File: src/rtl/pc_redirect_unit.sv
// Fetch-PC register with branch/jump redirect, a two-cycle pipeline flush,
// misaligned-target trapping and a saturating redirect counter.
module pc_redirect_unit #(
    parameter logic [31:0] RESET_PC    = 32'h0000_0000,
    parameter logic [31:0] TRAP_VEC    = 32'h0000_0100,
    // Counter value loaded on reset; left at zero except to preload a test.
    parameter logic [15:0] CNT_PRELOAD = 16'h0000
) (
    input  logic        clk,
    input  logic        rst_n,
    input  logic        stall,
    input  logic        br_taken,
    input  logic        jump,
    input  logic [31:0] PC_plus_X,
    output logic [31:0] PC,
    output logic [31:0] PC_plus_4,
    output logic        flush,
    output logic        trap,
    output logic [15:0] redirect_cnt
);

    typedef enum logic [1:0] {
        RUN    = 2'd0,
        FLUSH1 = 2'd1,
        FLUSH2 = 2'd2
    } state_e;

    state_e      state_q, state_d;
    logic [31:0] pc_q, pc_d;
    logic        flush_q, flush_d;
    logic        trap_q, trap_d;
    logic [15:0] cnt_q, cnt_d;
    logic        redirect_s;
    logic [31:0] pc_seq_s;

    assign redirect_s = br_taken | jump;
    assign pc_seq_s   = pc_q + 32'd4;

    // Next-state, next-PC and status computation.
    always_comb begin
        state_d = state_q;
        pc_d    = pc_q;
        flush_d = 1'b0;
        trap_d  = 1'b0;
        cnt_d   = cnt_q;
        case (state_q)
            RUN: begin
                if (redirect_s) begin
                    state_d = FLUSH1;
                    flush_d = 1'b1;
                    if (PC_plus_X[1:0] == 2'b00) begin
                        pc_d = PC_plus_X;
                    end else begin
                        pc_d   = TRAP_VEC;
                        trap_d = 1'b1;
                    end
                    if (cnt_q != 16'hFFFF) begin
                        cnt_d = cnt_q + 16'd1;
                    end else begin
                        cnt_d = cnt_q;
                    end
                end else if (!stall) begin
                    pc_d = pc_seq_s;
                end else begin
                    pc_d = pc_q;
                end
            end
            // Redirect inputs here belong to squashed instructions.
            FLUSH1: begin
                state_d = FLUSH2;
                flush_d = 1'b1;
                if (!stall) begin
                    pc_d = pc_seq_s;
                end else begin
                    pc_d = pc_q;
                end
            end
            FLUSH2: begin
                state_d = RUN;
                flush_d = 1'b0;
                if (!stall) begin
                    pc_d = pc_seq_s;
                end else begin
                    pc_d = pc_q;
                end
            end
            default: begin
                state_d = RUN;
                pc_d    = pc_q;
            end
        endcase
    end

    // State and output registers with asynchronous reset.
    always_ff @(posedge clk or negedge rst_n) begin
        if (!rst_n) begin
            state_q <= RUN;
            pc_q    <= RESET_PC;
            flush_q <= 1'b0;
            trap_q  <= 1'b0;
            cnt_q   <= CNT_PRELOAD;
        end else begin
            state_q <= state_d;
            pc_q    <= pc_d;
            flush_q <= flush_d;
            trap_q  <= trap_d;
            cnt_q   <= cnt_d;
        end
    end

    assign PC           = pc_q;
    assign PC_plus_4    = pc_seq_s;
    assign flush        = flush_q;
    assign trap         = trap_q;
    assign redirect_cnt = cnt_q;

endmodule

File: config.mk
export PLATFORM = ihp-sg13g2
export DESIGN_NAME = pc_redirect_unit
export DESIGN_NICKNAME = d
export VERILOG_FILES = /design/src/rtl/pc_redirect_unit.sv
export SDC_FILE = /design/constraint.sdc
export NUM_CORES = 1
export LEC_CHECK = 0
export BUFFER_PORTS_ARGS = -buffer_cell sg13g2_buf_2
export CAP_MARGIN = 15
export CORE_ASPECT_RATIO = 1.1
export CORE_MARGIN = 25
export CORE_UTILIZATION = 43
export CTS_CLUSTER_SIZE = 6
export DETAILED_ROUTE_END_ITERATION = 16
export GPL_TIMING_DRIVEN = 0
export PLACE_DENSITY_LB_ADDON = 0.08
export SYNTH_ARGS = -nofsm -noshare
export SYNTH_HDL_FRONTEND = slang
export SYNTH_SLANG_ARGS = --single-unit
File: constraint.sdc
create_clock -name clk -period 4.1 [get_ports clk]
set_clock_uncertainty 0.2 [all_clocks]
set_input_delay 0.82 -clock clk [delete_from_list [all_inputs] [get_ports clk]]
set_output_delay 0.82 -clock clk [all_outputs]
set_load 0.02 [all_outputs]
### After elaboration in Yosys (flattened, before gate mapping)

Cells that the tools add are included.

* add/sub/neg operators: 2
* equality and inequality tests: 4
* multiplexer cells: 11
* bitwise logic cells: 1
* reduce and logical (&&, ||, !) cells: 5

Operator list (count)
* $mux 32: 3
* $pmux 32 s2: 1
* $add 32x3->32 const B: 1
* $add 16x1->16 const B: 1
* $ne 16x16->1 const B: 1
* $logic_not 2->1: 2
* $mux 1: 4
* $pmux 2 s2: 1
* $reduce_and 3->1: 1
* $eq 2x1->1 const B: 1
* $eq 2x2->1 const B: 1
* $mux 2: 1
* $ne 2x2->1 const B: 1
* $pmux 1 s2: 1
* $reduce_bool 2->1: 1
* $reduce_or 2->1: 1
* $or 1x1->1: 1

* register bits after elaboration: 52
* bits of input ports: 37
* output and inout port bits: 82
* logic and storage cells: 28

### Depth between registers and ports, before layout

* depth after elaboration: 4
* mapped depth: 8

### Worst setup path before layout

OpenSTA, ideal clock, no wires.

* path type: register -> output
* start: reg pc_q[7] (netlist: PC[7])
* end: out PC_plus_4[16]
* arrival time: 1.315 ns
* required time: 3.080 ns
* slack: 1.765 ns
* stages on the path, launching flop included: 5
* cells stage by stage: dfrbpq_1 > nand4_1 > nor4_1 > and2_1 > xor2_1

* word-level cells in the longest chain between the ends: 1

RTL lines
* from (decl): line 29 `logic [31:0] pc_q, pc_d;`
* from (signal assigned): line 104 `pc_q <= pc_d;`
* $add 32x3->32: line 37 `assign pc_seq_s = pc_q + 32'd4;`
* to (decl): line 16 `output logic [31:0] PC_plus_4,`

No other way between the ends.

### Final worst setup path

* start: reg pc_q[7] (netlist: PC[7])
* end: out PC_plus_4[22]

The elaborated chain is that of the path after synthesis.

==> impl_metrics.yaml <==
run_status:
  status: "finished clean"
setup_path:
  worstSetupEndpointType: "output port"
  r2r_start: "PC[7]"
  reg2reg_depth: 7
  path_max_fanout: 8
  rr_endpoint: "PC[21]"
  path_class: "reg -> out"
  cp_data_required_time_ns: 3.08
  reg2reg_slack_ns: 2.03
  crit_arrival_ns: 1.97
  cp-start-kind: "register"
worst_hold_path:
  holdPathStages: 1
  hold_end: "state_q[1]"
  min_from: "state_q[1]"
  hold_path_class: "reg -> reg"
floorplan:
  core-area_um2: 12100
  initial_core_util_pct: 45.2
  rows: 30
  die_w_um: 157
  die-area_um2: 26500
  taps: 0
  pin_count: 119
  die_h_um: 168
yosys:
  ys_warn_count: 1
  ys.flop_type: "dfrbpq_1"
  synthesis.area_um2: 5460
  syn_area_per_cell_um2: 15.8
  synth_seq_area_share_pct: 44.9
  synth_seq_cells: 50
  synth_cell_types: 32
  synthCells: 346
routing:
  routedWlPerCell_um: 30.8
  drt_first_pass_iters: 4
  vias: 3063
  final_antenna_net_count: 0
  drt_wl_total_um: 15500
  drc_errors: 0
  vias_per_cell: 6.10
  drtIter0Drc: 144
timing:
  rsz0062_at_grt: "false"
  layout_min_cycle_time_ns: 2.99
  finalSetupTns_ns: 0
  max_freq_ghz: 0.335
  maxSlewHeadroom_pct: 81.4
  tightest_slew_ns: 0.467
  finalHoldViolCount: 0
  finalSetupViolCount: 0
  finalMaxSlewViolations: 0
  finalCritPeriodShare_pct: 72.9
  drv_fanout: 0
global_route:
  grt_pass1_vias: 3124
  grt-ovfl-total: 0
  grt_pass1_wl_um: 23100
  track_usage_pct: 7.99
  antenna_found_initial: 0
  grt_start_max_net_pins: 9
power_and_ir_drop:
  p_clk_share_pct: 10.5
  power_per_cell_area_nw_per_um2: 287
  power.switching_uw: 715
  p_total_uw: 1970
  leakage_uw: 0.353
  seqPwrFrac_pct: 50.7
  ir_drop_mv: 4.52
  pwr-share-comb_pct: 38.8
  swShare_pct: 36.4
  p_int_uw: 1250
cells_and_area:
  n_antenna_cell: 0
  instances_no_fill: 502
  fin_nets: 535
  layout-drive-gt1-share_pct: 26.9
  fin_util_pct: 56.7
  syn2layout_area_growth_pct: 25.5
placed_design:
  hpwlAfterDp_um: 12400
  dp_cells: 487
  portBuffers: 114
  gp_congestion: 0.542
clock_tree:
  clk_pin_slew_ns: 0.06
  ctsLongestPathBuffers: 2
  ctsResizeCount: 0
  ctsHoldBuffers: 0
  cts_buffers: 9
  cts_tree: "built"
  cts-htree-levels: 3
  cts_setup_buffers: 0
  cts-root-buf: "buf_4"
  clock-sinks: 50
  clock_latency_ns: 0.24
run:
  drv_cap: 0
==> cell usage after synthesis, types with 3 or more instances <==
cell type  number  area, um2
a21o_1          6       76.2
a21oi_1        20        181
a221oi_1        6       87.1
a22oi_1        22        239
and2_1         10       90.7
and3_1          3       38.1
and4_1          5       72.6
buf_1          16        116
buf_2           3       27.2
dfrbpq_1       50       2450
inv_1          13       70.8
nand2_1        32        232
nand3_1        32        290
nand4_1        19        207
nor2_1         21        152
nor2b_1         3       27.2
nor3_1          4       36.3
nor4_1          4       43.5
nor4_2          3       65.3
o21ai_1        12        109
or3_1          10        127
xnor2_1        30        435
xor2_1         10        145
==> per-stage QoR <==
stage / hold slack (ns) / setup WS, ns / instance area (um2)
2_1_floorplan: 0.0583 / 1.77 / 5480
3_3_place_gp: 0.0756 / 1.56 / 6510
3_5_place_dp: 0.0758 / 1.39 / 6690
4_1_cts: 0.0914 / 1.10 / 6850
5_1_grt: 0.111 / 0.955 / 6850
6_report: 0.0926 / 1.11 / 6850
==> registers in the layout, indices dropped and copies added, names as in the netlist <==
register      flops
trap              1
PC               30
state_q           2
flush             1
redirect_cnt     16
==> worst max-delay path, stage by stage (launching register included) <==
cell,delay [ns]
dfrbpq_1,0.27
nand4_1,0.44
nor3_2,0.25
buf_2,0.15
buf_1,0.20
nand3_1,0.18
xnor2_1,0.13
buf_2,0.11
==> cell usage in the layout, fill, tap and decap left out, types with 4 or more instances in the layout <==
cell type | Yosys | final
o21ai_1 | 12 | 12
nor2_1 | 21 | 21
a21o_1 | 6 | 6
a22oi_1 | 22 | 22
and2_1 | 10 | 10
nand4_1 | 19 | 19
nand3_1 | 32 | 32
xor2_1 | 10 | 10
or3_1 | 10 | 10
nor3_1 | 4 | 4
dfrbpq_1 | 50 | 50
xnor2_1 | 30 | 30
a221oi_1 | 6 | 6
buf_2 | 3 | 117
inv_1 | 13 | 19
nand2_1 | 32 | 32
a21oi_1 | 20 | 20
buf_1 | 16 | 40
nor4_1 | 4 | 4
and4_1 | 5 | 5
buf_4 | 1 | 10
tielo | 1 | 4
==> cell type report <==
type                       count  area [um2]
buffer                        20         158
clock buffer                   9         131
clock inverter                 6        32.7
fill                         720        5230
inverter                      14        78.0
multi-input combinational    261        2760
sequential                    50        2450
tie                            4        29.0
timing repair buffer         138        1210
==> power groups by stage <==
stage          logic (uW)  registers (uW)  clock network, uW
6_report              764             998                206
5_1_grt               840            1020                232
4_1_cts               780             997                209
3_5_place_dp          778            1010                  0
3_3_place_gp          738            1010                  0
2_1_floorplan         345            1070                  0
==> logic make-up after synthesis <==
kind of cell	synth area share, %
AND/OR/NAND/NOR	27.3
AO/OA/AOI/OAI	12.7
flip-flops	44.9
XOR/XNOR	10.6
buffers and inverters	4.32
other	0.133
==> layer usage <==
metal | share of wire [%] | vias to the layer above | GRT usage (%) | wire length (um)
Metal2 | 53 | 1400 | 21.2 | 8230
Metal3 | 43 | 75 | 11.6 | 6710
Metal1 | - | 1588 | - | -
Metal4 | 3.5 | 0 | 0.136 | 546
Metal5 | 0 | - | 0 | 0
==> worst max path at each step <==
stage	end	start	slack, ns	cells after the start
3_3_place_gp	PC_plus_4[22]	PC[7]	1.56	6
5_1_grt	PC_plus_4[25]	PC[7]	0.95	7
4_1_cts	PC_plus_4[22]	PC[7]	1.10	7
2_1_floorplan	PC_plus_4[16]	PC[7]	1.77	4
3_5_place_dp	PC_plus_4[22]	PC[7]	1.39	7
6_report	PC_plus_4[22]	PC[7]	1.11	7
(Power assumes the default switching activity.)
